`src/rtl/datapath_ctrl_pkg.sv`:
```
// Shared mode encodings and default timing for the datapath step controller.
// DEF_* values assume the 50 MHz DE0 clock.
package datapath_ctrl_pkg;

    typedef enum logic [1:0] {
        MODE_HALT  = 2'b00,
        MODE_RUN   = 2'b01,
        MODE_BREAK = 2'b10
    } mode_e;

    localparam int DEF_DEBOUNCE_CYCLES = 500000;
    localparam int DEF_RUN_DIV         = 5000000;
    localparam int DEF_CNT_W           = 16;

    // Width of a counter that must hold values 0..n-1.
    function automatic int cnt_bits(input int n);
        return (n <= 2) ? 1 : $clog2(n);
    endfunction

endpackage

```
`src/rtl/datapath_step_controller_if.sv`:
```
// Board-side bundle of the step controller: button/switch/breakpoint inputs
// plus the step pulse and display outputs.
interface datapath_step_controller_if #(
    parameter int CNT_W = 16
);
    logic             step_btn_n;
    logic             run_sw;
    logic             bp_en;
    logic [31:0]      bp_addr;
    logic [31:0]      address;
    logic             dp_step;
    logic [CNT_W-1:0] step_count;
    logic [1:0]       mode;
    logic             bp_hit;

    modport master (
        output step_btn_n, run_sw, bp_en, bp_addr, address,
        input  dp_step, step_count, mode, bp_hit
    );

    modport slave (
        input  step_btn_n, run_sw, bp_en, bp_addr, address,
        output dp_step, step_count, mode, bp_hit
    );
endinterface

```
`src/rtl/datapath_step_controller_debouncer.sv`:
```
// Push-button conditioner: 2-FF synchronizer, stability counter and a
// one-cycle press pulse on the debounced released->pressed edge.
module button_debouncer
    import datapath_ctrl_pkg::*;
#(
    parameter int DEBOUNCE_CYCLES = DEF_DEBOUNCE_CYCLES
) (
    input  logic clock,
    input  logic reset,
    input  logic btn_n,
    output logic press
);
    localparam int            CW   = cnt_bits(DEBOUNCE_CYCLES);
    localparam logic [CW-1:0] TERM = CW'(DEBOUNCE_CYCLES - 1);

    logic          sync_p0;
    logic          sync_p1;
    logic          level;
    logic [CW-1:0] cnt;

    always_ff @(posedge clock or negedge reset) begin
        if (!reset) begin
            sync_p0 <= 1'b0;
            sync_p1 <= 1'b0;
            level   <= 1'b0;
            cnt     <= '0;
            press   <= 1'b0;
        end else begin
            // stage p0 -> p1: metastability filter on the inverted button
            sync_p0 <= ~btn_n;
            sync_p1 <= sync_p0;
            press   <= 1'b0;
            if (sync_p1 == level) begin
                cnt <= '0;
            end else if (cnt == TERM) begin
                level <= sync_p1;
                cnt   <= '0;
                press <= sync_p1;
            end else begin
                cnt <= cnt + 1'b1;
            end
        end
    end

endmodule

```
`src/rtl/datapath_step_controller.sv`:
```
// Generates the one-cycle dp_step clock enable for the LEGv8 datapath:
// single-step, free-run at a divided rate, and halt on address breakpoint.
module datapath_step_controller
    import datapath_ctrl_pkg::*;
#(
    parameter int DEBOUNCE_CYCLES = DEF_DEBOUNCE_CYCLES,
    parameter int RUN_DIV         = DEF_RUN_DIV,
    parameter int CNT_W           = DEF_CNT_W
) (
    input logic                      clock,
    input logic                      reset,
    datapath_step_controller_if.slave bus
);
    localparam int            DW       = cnt_bits(RUN_DIV);
    localparam logic [DW-1:0] DIV_TERM = DW'(RUN_DIV - 1);

    mode_e            state;
    logic [DW-1:0]    div;
    logic             dp_step;
    logic [CNT_W-1:0] step_count;
    logic             bp_hit;
    logic             press;
    logic             run_p0, run_p1;
    logic             bp_en_p0, bp_en_p1;
    logic [31:0]      addr_p0, bp_addr_p0;
    logic             bp_match, div_tc, step_ok;

    button_debouncer #(.DEBOUNCE_CYCLES(DEBOUNCE_CYCLES)) u_step_btn (
        .clock (clock),
        .reset (reset),
        .btn_n (bus.step_btn_n),
        .press (press)
    );

    always_ff @(posedge clock or negedge reset) begin
        if (!reset) begin
            run_p0   <= 1'b0;
            run_p1   <= 1'b0;
            bp_en_p0 <= 1'b0;
            bp_en_p1 <= 1'b0;
        end else begin
            // stage p0 -> p1: switch synchronizers
            run_p0   <= bus.run_sw;
            run_p1   <= run_p0;
            bp_en_p0 <= bus.bp_en;
            bp_en_p1 <= bp_en_p0;
        end
    end

    // stage p0: registered copies of the datapath and breakpoint addresses
    always_ff @(posedge clock) begin
        addr_p0    <= bus.address;
        bp_addr_p0 <= bus.bp_addr;
    end

    assign bp_match = bp_en_p1 && (addr_p0 == bp_addr_p0);
    assign div_tc   = (div == DIV_TERM);
    // Drop any request landing right after a pulse so dp_step never doubles up.
    assign step_ok  = !dp_step;

    always_ff @(posedge clock or negedge reset) begin
        if (!reset) begin
            state      <= MODE_HALT;
            div        <= '0;
            dp_step    <= 1'b0;
            step_count <= '0;
            bp_hit     <= 1'b0;
        end else begin
            dp_step <= 1'b0;
            unique case (state)
                MODE_HALT: begin
                    if (press && step_ok) begin
                        dp_step    <= 1'b1;
                        step_count <= step_count + 1'b1;
                    end
                    if (run_p1) begin
                        state <= MODE_RUN;
                        div   <= '0;
                    end
                end
                MODE_RUN: begin
                    if (!run_p1) begin
                        state <= MODE_HALT;
                    end else if (div_tc) begin
                        div <= '0;
                        if (bp_match) begin
                            state  <= MODE_BREAK;
                            bp_hit <= 1'b1;
                        end else if (step_ok) begin
                            dp_step    <= 1'b1;
                            step_count <= step_count + 1'b1;
                        end
                    end else begin
                        div <= div + 1'b1;
                    end
                end
                MODE_BREAK: begin
                    // A press steps off the breakpoint even if run_sw drops together.
                    if (press && step_ok) begin
                        dp_step    <= 1'b1;
                        step_count <= step_count + 1'b1;
                        state      <= MODE_HALT;
                        bp_hit     <= 1'b0;
                    end else if (!run_p1) begin
                        state  <= MODE_HALT;
                        bp_hit <= 1'b0;
                    end
                end
                default: begin
                    state  <= MODE_HALT;
                    bp_hit <= 1'b0;
                end
            endcase
        end
    end

    assign bus.dp_step    = dp_step;
    assign bus.step_count = step_count;
    assign bus.mode       = state;
    assign bus.bp_hit     = bp_hit;

endmodule
```
`src/flat_wrapper.sv`:
```
// flat-port wrapper written by rule: the top's interface ports become plain ports
module datapath_step_controller_flat import datapath_ctrl_pkg::*;
#(
    parameter int DEBOUNCE_CYCLES = DEF_DEBOUNCE_CYCLES,
    parameter int RUN_DIV         = DEF_RUN_DIV,
    parameter int CNT_W           = DEF_CNT_W
)
  (clock, reset, bus_step_btn_n, bus_run_sw, bus_bp_en, bus_bp_addr, bus_address, bus_dp_step, bus_step_count, bus_mode, bus_bp_hit);
  datapath_step_controller_if #(.CNT_W(CNT_W)) bus_i ();
  input logic clock;
  input logic reset;
  input wire logic [$bits(bus_i.step_btn_n)-1:0] bus_step_btn_n;
  input wire logic [$bits(bus_i.run_sw)-1:0] bus_run_sw;
  input wire logic [$bits(bus_i.bp_en)-1:0] bus_bp_en;
  input wire logic [$bits(bus_i.bp_addr)-1:0] bus_bp_addr;
  input wire logic [$bits(bus_i.address)-1:0] bus_address;
  output wire logic [$bits(bus_i.dp_step)-1:0] bus_dp_step;
  output wire logic [$bits(bus_i.step_count)-1:0] bus_step_count;
  output wire logic [$bits(bus_i.mode)-1:0] bus_mode;
  output wire logic [$bits(bus_i.bp_hit)-1:0] bus_bp_hit;
  assign bus_i.step_btn_n = bus_step_btn_n;
  assign bus_i.run_sw = bus_run_sw;
  assign bus_i.bp_en = bus_bp_en;
  assign bus_i.bp_addr = bus_bp_addr;
  assign bus_i.address = bus_address;
  assign bus_dp_step = bus_i.dp_step;
  assign bus_step_count = bus_i.step_count;
  assign bus_mode = bus_i.mode;
  assign bus_bp_hit = bus_i.bp_hit;
  datapath_step_controller #(.DEBOUNCE_CYCLES(DEBOUNCE_CYCLES), .RUN_DIV(RUN_DIV), .CNT_W(CNT_W)) u_core (.clock(clock), .reset(reset), .bus(bus_i));
endmodule
```
`config.mk`:
```
export PLATFORM = ihp-sg13g2
export DESIGN_NAME = datapath_step_controller_flat
export DESIGN_NICKNAME = d
export VERILOG_FILES = /design/src/rtl/datapath_ctrl_pkg.sv /design/src/rtl/datapath_step_controller_if.sv /design/src/rtl/datapath_step_controller_debouncer.sv /design/src/rtl/datapath_step_controller.sv /design/src/flat_wrapper.sv
export SDC_FILE = /design/constraint.sdc
export NUM_CORES = 1
export LEC_CHECK = 0
export ABC_AREA = 0
export BUFFER_PORTS_ARGS = -buffer_cell sg13g2_buf_2
export CAP_MARGIN = 0
export CORE_ASPECT_RATIO = 0.8
export CORE_MARGIN = 20
export CORE_UTILIZATION = 48
export CTS_BUF_LIST = sg13g2_buf_4 sg13g2_buf_8 sg13g2_buf_16
export DETAILED_ROUTE_END_ITERATION = 12
export GPL_TIMING_DRIVEN = 0
export PLACE_DENSITY = 0.7
export SLEW_MARGIN = 10
export SYNTH_ARGS = -nofsm -noshare
export SYNTH_HDL_FRONTEND = slang
export SYNTH_SLANG_ARGS = --single-unit
export TNS_END_PERCENT = 30
```
`constraint.sdc`:
```
create_clock -name clock -period 1.6 [get_ports clock]
set_input_delay 0.08 -clock clock [delete_from_list [all_inputs] [get_ports clock]]
set_output_delay 0.08 -clock clock [all_outputs]
set_load 0.03 [all_outputs]
```
* After elaboration in Yosys (flattened, before gate mapping) *
Cells that the tools add are included.

storage, ports and cells
  bits in registers = 134
  bits of input ports = 69
  output and inout bits = 20
  logic and storage cells = 83

cells by class
  add/subtract/negate cells = 3
  equality and inequality tests = 16
  muxes and demuxes = 33
  bitwise operators = 3
  reductions and logical operators = 12

operators with widths
  cell                     count
  $mux W16                 5
  $mux W23                 3
  $pmux W23 S2             1
  $mux W19                 2
  $eq A32 B32 Y1           1
  $pmux W16 S2             1
  $add A23 B1 Y23 const B  1
  $eq A23 B23 Y1 const B   1
  $add A19 B1 Y19 const B  1
  $eq A19 B19 Y1 const B   1
  $add A16 B1 Y16 const B  1
  $mux W1                  12
  $mux W2                  6
  $ne A2 B1 Y1 const B     5
  $ne A3 B3 Y1 const B     3
  $pmux W2 S3              1
  $reduce_and A6 Y1        1
  $reduce_and A5 Y1        1
  $ne A2 B2 Y1 const B     2
  $reduce_and A4 Y1        1
  $reduce_bool A2 Y1       2
  $not A1 Y1               3
  $pmux W1 S3              1
  $reduce_and A3 Y1        1
  9 further kinds          10

* Depth between registers and ports, before layout *
Gate-level depths: netlist of the first run.

  depth after elaboration = 6
  depth in mapped cells = 10
  mapped depth without buffers = 7

* Hierarchy *
A second synthesis of the first run with hierarchy kept.

unflattened totals
  cells, all modules = 477
  area, all modules = 10138.4 sq um

by module, submodules not included
  module                    times used  cells an instance  area an instance (sq um)  seq. area each (sq um)
  datapath_step_controller  1           365                8079.1                    5437.8
  button_debouncer          1           112                2059.3                    1126.7

* Worst setup path after synthesis of the first run *
No wires, ideal clock.

  kind = reg-to-reg
  start point = register u_core.div[0]
  end point = register u_core.div[21]
  setup time = 121 ps
  data arrival time = 1402 ps
  required time = 1479 ps
  slack = 77 ps
  stages on the path, launching flop included = 10
  path buffers = 2
  period minus slack after synthesis = 1523 ps
  cells stage by stage = dfrbpq_1 -> buf_16 -> nand4_1 -> or2_1 -> buf_4 -> nor4_2 -> and3_2 -> nand3_1 -> a21oi_1 -> o21ai_1

on the way
  word-level cells in the longest chain between the ends = 4
  elaborated cells on any way between the ends = 5
  classes of those cells = add/sub: 1; eq/ne: 1; mux: 3

ends and longest elaborated chain
  item                                                      RTL line                                                        RTL
  start, declared                                           datapath_step_controller.sv:18                                  logic [DW-1:0] div;
  start signal, assigned                                    datapath_step_controller.sv:94                                  div <= div + 1'b1;
  $add A23 B1 Y23 / $eq A23 B23 Y1 (equally long branches)  datapath_step_controller.sv:94, datapath_step_controller.sv:57
  $mux W23 *                                                datapath_step_controller.sv:84                                  end else if (div_tc) begin
  $mux W23 *                                                datapath_step_controller.sv:82                                  if (!run_p1) begin
  $pmux W23 S2 *                                            datapath_step_controller.sv:70                                  unique case (state)

Mark *: on every way between the ends. The rest lies on a longest branch, timed or not. The select of a mux whose other input is x is not followed.
A chain may end at the register's enable or synchronous reset.

* Final worst setup path of the first run *
  start point = register u_core.div[11]
  end point = register u_core.step_count[10] (netlist: u_core.bus.step_count[10])

on the way
  word-level cells in the longest chain between the ends = 3

ends and longest elaborated chain
  item                                RTL line                         RTL
  $eq A23 B23 Y1                      datapath_step_controller.sv:57   assign div_tc = (div == DIV_TERM);
  $ne A2 B1 Y1 (no source line)       --
  $reduce_and A6 Y1 (no source line)  --
  end signal, assigned                datapath_step_controller.sv:74   step_count <= step_count + 1'b1;
  end signal, assigned                datapath_step_controller.sv:91   step_count <= step_count + 1'b1;
  end signal, assigned                datapath_step_controller.sv:101  step_count <= step_count + 1'b1;
  end, declared                       datapath_step_controller.sv:20   logic [CNT_W-1:0] step_count;

Every way passes these cells.

==> results.toml, run 1 <==
[status]
status = "complete, but fails checks"
violations = "fanout limit, setup timing"

[worst_setup_path]
start_kind = "flip-flop"
slowest_stage = "dfrbpq_2"
required_ns = 1.84
arrival_ns = 1.91
crit_type = "reg -> reg"
cp_common_cell = "nand4_1"
max_stage_delay_ns = 0.20
path_buf_inv = 4
cp-end-kind = "flip-flop"
cp_max_fo = 8
path_delay_family = "simple AND/OR/NAND/NOR gates"
path_cells = "nand4_1 -> buf_1 -> nor4_2 -> nand4_1 -> nand3b_1 -> o21ai_1 -> buf_4 -> buf_8 -> buf_16 -> nand3_1 -> xnor2_1"

[floorplanning]
fp.coreArea_sq_mm = 0.0202
io_pins = 89
die_w_um = 202
dieArea_sq_mm = 0.0343
fp.dieH_um = 170
start_util_pct = 50.0
row_count = 33
tapCellCount = 0

[detailed_routing]
drcViolationCount = 0
drt_iter0_drc = 194
vias = 4297
wire_per_inst_um = 24.1
ant_nets = 0
viasPerCell = 5.38
drt_wl_total_um = 19200
dr.pass1.iters = 4

[cells_and_area]
drive_gt1_share_pct = 21.7
area_growth_syn_to_layout_pct = 43.6
layout.nets = 863
final_core_util_pct = 71.8
antenna_cells = 0

[logic_synthesis]
syn-cell-area_sq_mm = 0.0101
synth_common_cells = "dfrbpq_1, nand2_1, xor2_1, o21ai_1"
synth.top_cell.area_share_pct = 65.1
syn_inst = 472
synth_ff_type = "dfrbpq_1"
ys_types = 34
synth_area_leaders = "dfrbpq_1, xor2_1, xnor2_1"
synth_area_leader_cell = "dfrbpq_1"
yosysSeqAreaShare_pct = 65.1
yosys_warnings = 1
ys_ff_latch = 134
post-synth-top-count-cell = "dfrbpq_1"
synth.avg_cell_area_sq_um = 21.4

[clock_tree]
numCtsBuffers = 49
cts_tree = "built"
path_clk_slew_ns = 0.02
cts.sink_count = 134
clk_latency_ns = 0.37
htreeDepth = 5
cts_root_buffer = "buf_8"
max-clock-path-buffers = 3

[sta]
worst_slew_pin_slew_ns = 0.275
fin_skew_ns = 0.00759
max_clock_freq_mhz = 601
relSlewSlack_pct = 89.0
final.setup.worst_slack_ns = -0.0651
slew_viol_final = 0
post-route-period-util_pct = 104
finalHoldViolCount = 0
finalSetupViolCount = 15
hold_ws_ns = 0.102
fin_tns_setup_ns = -0.357
drv_fanout = 1
min_period_ns = 1.67
grt_setup_unrepaired = "yes"

[placement]
place_congestion = 0.530
dp_hpwl_um = 12900
pre_cts_ws_ns = -0.392
portBuffers = 88

[pwr]
power.leakage_nw = 489
powerDensity_mw_per_mm2 = 630
cell_internal_pwr_mw = 7.75
power_frac_clock_pct = 45.7
p_seq_share_pct = 50.7
peakVddDrop_mv = 15.1
p_switching_mw = 1.37
combPwrFrac_pct = 3.6
p_sw_share_pct = 15.1

[grt]
overflow = 0
grt_max_degree = 17
antenna_found_initial = 0
grt_pass1_wl_um = 29800
grtUsageTotal_pct = 7.53
grt_pass1_vias = 4429

[job]
maxCapViolCount = 0

[worst_hold_path]
hold_path_class = "in -> async"
==> stage by stage <==
step	power, mW	instances	cell area (sq um)
floorplan	4.76	535	10500
global placement	4.86	623	11300
detailed placement	4.88	644	11500
CTS	9.16	789	14400
global route	9.37	798	14500
finish	9.12	798	14500
==> cell families after synthesis <==
family	Yosys count	synth area share (%)
AND/OR/NAND/NOR	191	17.8
flip-flops	134	65.1
XOR/XNOR	60	8.64
AO/OA/AOI/OAI	55	5.40
buffers and inverters	30	2.86
multiplexers	1	0.180
other	1	0.0720
==> power by group through the flow <==
stage               sequential, mW  combinational [mW]  clock, mW
floorplan                     4.64               0.118          0
global placement              4.65               0.211          0
detailed placement            4.65               0.228          0
CTS                           4.62               0.332       4.21
global route                  4.63               0.364       4.38
finish                        4.62               0.333       4.17
==> timing repair <==
| item | in CTS | in global routing |
|---|---|---|
| endpoints found under the setup margin | 32 | 36 |
| endpoints found under the hold margin | 67 | 0 |
| resized for setup | 18 | 12 |
| pin swaps | 9 | 14 |
| hold buffers | 67 | 0 |
| setup buffers | 23 | 15 |
| cloned | 0 | 0 |
==> worst register-to-register path: stages, from the launching register on <==
cell      delay (ns)
dfrbpq_2        0.20
nand4_1         0.15
buf_1           0.11
nor4_2          0.16
nand4_1         0.18
nand3b_1        0.14
o21ai_1         0.12
buf_4           0.13
buf_8           0.08
buf_16          0.07
nand3_1         0.08
xnor2_1         0.11
==> sequential cells by signal, summed over array words and instances, names as in the netlist, 2 cells and up <==
register               count
u_core.addr_p0            32
u_core.bp_addr_p0         32
u_core.div                23
u_core.u_step_btn.cnt     19
u_core.bus.step_count     16
u_core.bus.mode            2
==> area by class of cell <==
| type | count | area (sq um) |
|---|---|---|
| Tie cell | 64 | 464 |
| Inverter | 10 | 54.4 |
| Clock buffer | 49 | 1500 |
| Timing Repair Buffer | 209 | 2360 |
| Multi-Input combinational cell | 307 | 3300 |
| Buffer | 19 | 192 |
| Fill cell | 823 | 5700 |
| Sequential cell | 134 | 6580 |
| Clock inverter | 6 | 32.7 |
==> cells in the final DEF (no fill, tap or decap), drive strengths merged <==
cell type and instances:
buf 210, dfrbpq 134, dlygate4sd3 67, tiehi 64, nand2 38, xor2 31
o21ai 30, nand3 29, xnor2 29, nor2 21, nand4 19, nor4 17
inv 16, nand2b 16, a21o 12, a21oi 12, nor3 12, and2 11
and4 7, nor2b 6, and3 6, or3 3, or2 3, nand3b 2
a22oi 1, or4 1, mux2 1
==> per-layer routing <==
metal	routed length (um)	part of all wire [%]	up-vias	track usage, %
Metal1	-	-	2320	-
Metal2	11100	58	1902	20.5
Metal3	7590	39	75	10.8
Metal4	519	2.7	0	0.105
Metal5	0	0	-	0
==> worst paths after layout <==
| kind | slack (ns) | cells after the start | startpoint | to |
|---|---|---|---|---|
| worst min-delay path | 0.10 | 2 | reset | u_core.u_step_btn.sync_p1 |
| min in group clock | 0.18 | 2 | bus_bp_addr[6] | u_core.bp_addr_p0[6] |
| worst max-delay path | -0.07 | 11 | u_core.div[11] | u_core.bus.step_count[10] |
| worst max register to register | -0.07 | 11 | u_core.div[11] | u_core.bus.step_count[10] |
| worst min register to register | 0.19 | 0 | u_core.u_step_btn.sync_p0 | u_core.u_step_btn.sync_p1 |
| max in group asynchronous | 0.87 | 4 | reset | u_core.div[10] |
No activity file was read; power rests on OpenSTA's default activity.
==> run 2: changes to the inputs <==
--- a/config.mk
+++ b/config.mk
@@ -6,15 +6,15 @@
 export NUM_CORES = 1
 export LEC_CHECK = 0
 export ABC_AREA = 0
-export BUFFER_PORTS_ARGS = -buffer_cell sg13g2_buf_2
 export CAP_MARGIN = 0
 export CORE_ASPECT_RATIO = 0.8
 export CORE_MARGIN = 20
 export CORE_UTILIZATION = 48
 export CTS_BUF_LIST = sg13g2_buf_4 sg13g2_buf_8 sg13g2_buf_16
 export DETAILED_ROUTE_END_ITERATION = 12
+export DONT_BUFFER_PORTS = 1
 export GPL_TIMING_DRIVEN = 0
-export PLACE_DENSITY = 0.7
+export PLACE_DENSITY = 0.65
 export SLEW_MARGIN = 10
 export SYNTH_ARGS = -nofsm -noshare
 export SYNTH_HDL_FRONTEND = slang
==> results.toml, run 2 (synthesis results as in run 1) <==
[sta]
fin_skew_ns = 0.0113
max_clock_freq_mhz = 620
relSlewSlack_pct = 88.7
post-route-period-util_pct = 101
min_period_ns = 1.61
finalHoldViolCount = 0
drv_fanout = 2
grt_setup_unrepaired = "yes"
finalSetupViolCount = 3
worst_slew_pin_slew_ns = 0.284
final.setup.worst_slack_ns = -0.0132
slew_viol_final = 0

[floorplanning]
tapCellCount = 0
die_w_um = 202
start_util_pct = 50.0
fp.coreArea_sq_mm = 0.0202
io_pins = 89
fp.dieH_um = 170
row_count = 33
dieArea_sq_mm = 0.0343

[worst_setup_path]
r2r_slack_ns = -0.01
slowest_stage = "dfrbpq_2"
arrival_ns = 1.84
path_delay_family = "simple AND/OR/NAND/NOR gates"
r2r-end = "u_core.bus.step_count[10]"
cp-end-kind = "flip-flop"
crit_type = "reg -> reg"
start_kind = "flip-flop"
cp_max_fo = 8
path_cells = "nand4_1 -> buf_2 -> nor3_2 -> nand4_1 -> nand3b_1 -> o21ai_1 -> buf_4 -> buf_8 -> buf_16 -> nand3_1 -> xnor2_1"
reg2reg_depth = 11
path_buf_inv = 4
required_ns = 1.83
cp_common_cell = "nand4_1"
max_stage_delay_ns = 0.21
r2r-start = "u_core.div[0]"

[cells_and_area]
drive_gt1_share_pct = 13.4
reg_top3 = "u_core.addr_p0: 32 flops, u_core.bp_addr_p0: 32 flops, u_core.div: 23 flops"
final_core_util_pct = 67.5
fill_cells = 891
layout.nets = 759
layout_common_cells = "dfrbpq_1, dlygate4sd3_1, tiehi, buf_1, buf_8"
final_common_cell = "dfrbpq_1"
antenna_cells = 0
multi_input_area_sq_mm = 0.00330
area_growth_syn_to_layout_pct = 35.1
register_area_sq_mm = 0.00658
final_cell_count_no_fill = 694

[grt]
grtUsageTotal_pct = 6.79
grt_pass1_vias = 4003
overflow = 0
grt_max_degree = 71
antenna_found_initial = 0
grt_pass1_wl_um = 26600

[detailed_routing]
dr.pass1.iters = 4
vias = 3979
drt_wl_total_um = 17300
drt_iter0_drc = 178
wire_per_inst_um = 25.0
ant_nets = 0
drcViolationCount = 0
viasPerCell = 5.73

[worst_hold_path]
hold_path_class = "in -> reg"
holdPathEnd = "u_core.bp_addr_p0[0]"
min_path_cells = 1
min_from = "bus_bp_addr[0]"

[placement]
dp_cells = 544
portBuffers = 0
place_congestion = 0.528
dp_hpwl_um = 11500

[pwr]
peakVddDrop_mv = 10.0
power.leakage_nw = 529
powerDensity_mw_per_mm2 = 665

[job]
maxCapViolCount = 0

[clock_tree]
path_clk_slew_ns = 0.02
htreeDepth = 5
cts_root_buffer = "buf_8"
numCtsBuffers = 49
max-clock-path-buffers = 3
cts.sink_count = 134
clk_latency_ns = 0.37
cts_tree = "built"

[status]
status = "complete, but fails checks"
violations = "fanout limit, setup timing"
-- run 2: cell count changes in the layout (fill, tap and decap cells not counted), moves of 2 or more --
| cell | delta |
|---|---|
| buf_2 | -86 |
| buf_1 | -20 |
| nand2_1 | -4 |
| nand2_2 | +4 |
| nor4_1 | +2 |
| nor4_2 | -2 |
-- run 2: report_power, final --
part           switching (mW)  internal (mW)
registers              0.0362           4.59
clock network            1.19           2.97
logic                   0.119          0.153
-- run 2: how the worst max path moves through the flow --
stage,from,slack [ns],end,cells after the start
floorplan,u_core.div[0],0.08,u_core.div[21],9
global placement,u_core.div[11],-0.17,u_core.bus.step_count[10],9
detailed placement,u_core.div[11],-0.37,u_core.bus.step_count[10],10
CTS,u_core.div[8],0.006,u_core.div[21],12
global route,u_core.div[0],-0.14,u_core.bus.step_count[5],10
finish,u_core.div[0],-0.01,u_core.bus.step_count[10],11
-- run 2: area by class of cell --
| class | count | area share [%] |
|---|---|---|
| clock buffer | 49 | 11.0 |
| sequential | 134 | 48.3 |
| multi-input combinational | 307 | 24.2 |
| inverter | 10 | 0.399 |
| buffer | 17 | 1.24 |
| clock inverter | 6 | 0.240 |
| timing repair buffer | 107 | 11.2 |
| tie | 64 | 3.41 |
-- run 2: per-stage QoR --
stage	area (sq um)	setup TNS, ns	worst slack (ns)	total power, mW	hold WS [ns]
floorplan	10500	0	0.0767	4.76	0.112
global placement	10500	-2.45	-0.172	4.79	0.112
detailed placement	10600	-4.17	-0.370	4.80	0.112
CTS	13400	0	0.00640	9.06	-0.163
global route	13600	-1.38	-0.142	9.30	0.0664
finish	13600	-0.0275	-0.0132	9.06	0.103
-- run 2: per-layer routing --
layer / wire, um / up-vias / track usage (%)
Metal2: 10100 / 1792 / 18.5
Metal3: 6820 / 76 / 9.82
Metal5: 0 / - / 0
Metal4: 374 / 0 / 0
Metal1: - / 2111 / -
-- run 2: what timing repair did --
item / 4_1_cts / 5_1_grt
setup buffers: 13 / 18
hold endpoints to repair: 137 / 70
hold buffers: 67 / 2
gates resized for setup: 21 / 15
setup endpoints to repair: 26 / 32
cloned: 0 / 0
pin swaps: 10 / 10
==> run 3: changes to the inputs <==
--- a/config.mk
+++ b/config.mk
@@ -10,11 +10,12 @@
 export CORE_ASPECT_RATIO = 0.8
 export CORE_MARGIN = 20
 export CORE_UTILIZATION = 48
-export CTS_BUF_LIST = sg13g2_buf_4 sg13g2_buf_8 sg13g2_buf_16
+export CTS_BUF_LIST = sg13g2_buf_16
 export DETAILED_ROUTE_END_ITERATION = 12
 export DONT_BUFFER_PORTS = 1
 export GPL_TIMING_DRIVEN = 0
-export PLACE_DENSITY = 0.65
+export PLACE_DENSITY = 0.62
+export SKIP_CTS_REPAIR_TIMING = 1
 export SLEW_MARGIN = 10
 export SYNTH_ARGS = -nofsm -noshare
 export SYNTH_HDL_FRONTEND = slang
==> constraint.sdc (replaced) <==
create_clock -name clock -period 1.8 [get_ports clock]
set_input_delay 0.09 -clock clock [delete_from_list [all_inputs] [get_ports clock]]
set_output_delay 0.09 -clock clock [all_outputs]
set_load 0.03 [all_outputs]
==> results.toml, run 3 (synthesis results as in run 1) <==
[placement]
portBuffers = 0
place_congestion = 0.544
placed_cell_area_sq_mm = 0.0106
dp_hpwl_um = 11500

[floorplanning]
fp.coreArea_sq_mm = 0.0202
fp.dieH_um = 170
dieArea_sq_mm = 0.0343
start_util_pct = 50.0
die_w_um = 202
io_pins = 89
tapCellCount = 0
row_count = 33

[cells_and_area]
layout.nets = 742
final_common_cell = "dfrbpq_1"
fill_cells = 822
register_area_sq_mm = 0.00657
area_growth_syn_to_layout_pct = 40.3
layout_common_cells = "dfrbpq_1, dlygate4sd3_1, tiehi, buf_16, nand2_1"
multi_input_area_sq_mm = 0.00326
drive_gt1_share_pct = 11.2
reg_top3 = "u_core.addr_p0: 32 flops, u_core.bp_addr_p0: 32 flops, u_core.div: 23 flops"
antenna_cells = 0
final_area_sq_mm = 0.0142

[status]
violations = "fanout limit"
status = "complete, but fails checks"

[sta]
drv_fanout = 3
post-route-period-util_pct = 94.7
fin_tns_setup_ns = 0
worst_slew_pin_slew_ns = 0.674
min_period_ns = 1.70
relSlewSlack_pct = 73.1
finalSetupViolCount = 0
slew_viol_final = 0
finalHoldViolCount = 0
max_clock_freq_mhz = 587
hold_ws_ns = 0.0342
fin_skew_ns = 0.00650

[detailed_routing]
wire_per_inst_um = 26.2
drcViolationCount = 0
ant_nets = 0
drt_iter0_drc = 177
viasPerCell = 5.69
vias = 3852
dr.pass1.iters = 4
drt_wl_total_um = 17700

[clock_tree]
clk_latency_ns = 0.28
numCtsBuffers = 49
cts_root_buffer = "buf_16"
max-clock-path-buffers = 3
cts.sink_count = 134
cts_tree = "built"
htreeDepth = 5
path_clk_slew_ns = 0.02

[worst_setup_path]
cp_max_fo = 8
cp_common_cell = "buf_1"
max_stage_delay_ns = 0.21
required_ns = 1.96
start_kind = "flip-flop"
r2r_slack_ns = 0.1
r2r-end = "u_core.div[21]"
cp-end-kind = "flip-flop"
path_cells = "buf_16 -> nand4_1 -> buf_2 -> buf_1 -> or2_1 -> buf_4 -> nor4_2 -> buf_1 -> and3_2 -> nand3_1 -> a21oi_1 -> o21ai_1"
slowest_stage = "and3_2"
arrival_ns = 1.87
crit_type = "reg -> reg"
r2r-start = "u_core.div[0]"
reg2reg_depth = 12

[job]
maxCapViolCount = 0

[worst_hold_path]
hold_path_class = "in -> async"

[grt]
grt_pass1_wl_um = 25300
grt_max_degree = 71
grt_pass1_vias = 3768
antenna_found_initial = 0
grtUsageTotal_pct = 6.52
overflow = 0

[pwr]
peakVddDrop_mv = 11.5
powerDensity_mw_per_mm2 = 678
power.leakage_nw = 521
p_total_mw = 9.59
[run 3: cell count changes in the layout (fill, tap and decap cells not counted), moves of 2 or more]
cell      change
buf_1        -12
buf_4         +2
dfrbpq_2      -4
dfrbpq_1      +4
nand2_1       +4
buf_2         -5
nand2_2       -4
buf_16       +33
buf_8        -35
[run 3: area by class of cell]
cell class / count / area share (%)
buffer: 20 / 1.65
timing repair buffer: 87 / 9.24
sequential: 134 / 46.4
clock inverter: 6 / 0.231
tie: 64 / 3.28
multi-input combinational: 307 / 23.1
inverter: 10 / 0.385
clock buffer: 49 / 15.7
[run 3: worst max path at each step]
stage                               from                         to  cells past startpoint
after floorplan            u_core.div[0]             u_core.div[21]                      9
after global placement    u_core.div[11]  u_core.bus.step_count[10]                      9
after detailed placement  u_core.div[11]  u_core.bus.step_count[10]                     10
after CTS                 u_core.div[11]  u_core.bus.step_count[10]                     10
after global routing      u_core.div[14]  u_core.bus.step_count[10]                     11
final                      u_core.div[0]             u_core.div[21]                     12
[run 3: metrics by stage]
| step | worst slack, ns | util [%] | cells |
|---|---|---|---|
| global placement | 0.0113 | 52.2 | 535 |
| CTS | -0.223 | 63.7 | 599 |
| detailed placement | -0.207 | 52.6 | 544 |
| global route | -0.0298 | 70.1 | 677 |
| floorplan | 0.277 | - | 535 |
| finish | 0.0959 | 70.1 | 677 |
[run 3: critical path: cells and delay by family, from the launching register on]
family | cells | cell delay (ns)
AO/OA/AOI/OAI | 2 | 0.17
flip-flops | 1 | 0.20
AND/OR/NAND/NOR | 5 | 0.66
buffers and inverters | 5 | 0.57
[run 3: metal layers]
layer | routed length, um | up-vias | GRT usage, %
Metal1 | - | 2076 | -
Metal2 | 10500 | 1721 | 16.8
Metal3 | 7010 | 55 | 10.1
Metal4 | 202 | 0 | 0
Metal5 | 0 | - | 0
[run 3: report_power, final]
group	total, mW	switching, mW	internal (mW)
clock network	5.23	1.29	3.94
registers	4.11	0.0344	4.08
logic	0.249	0.106	0.142
total	9.59	1.43	8.17
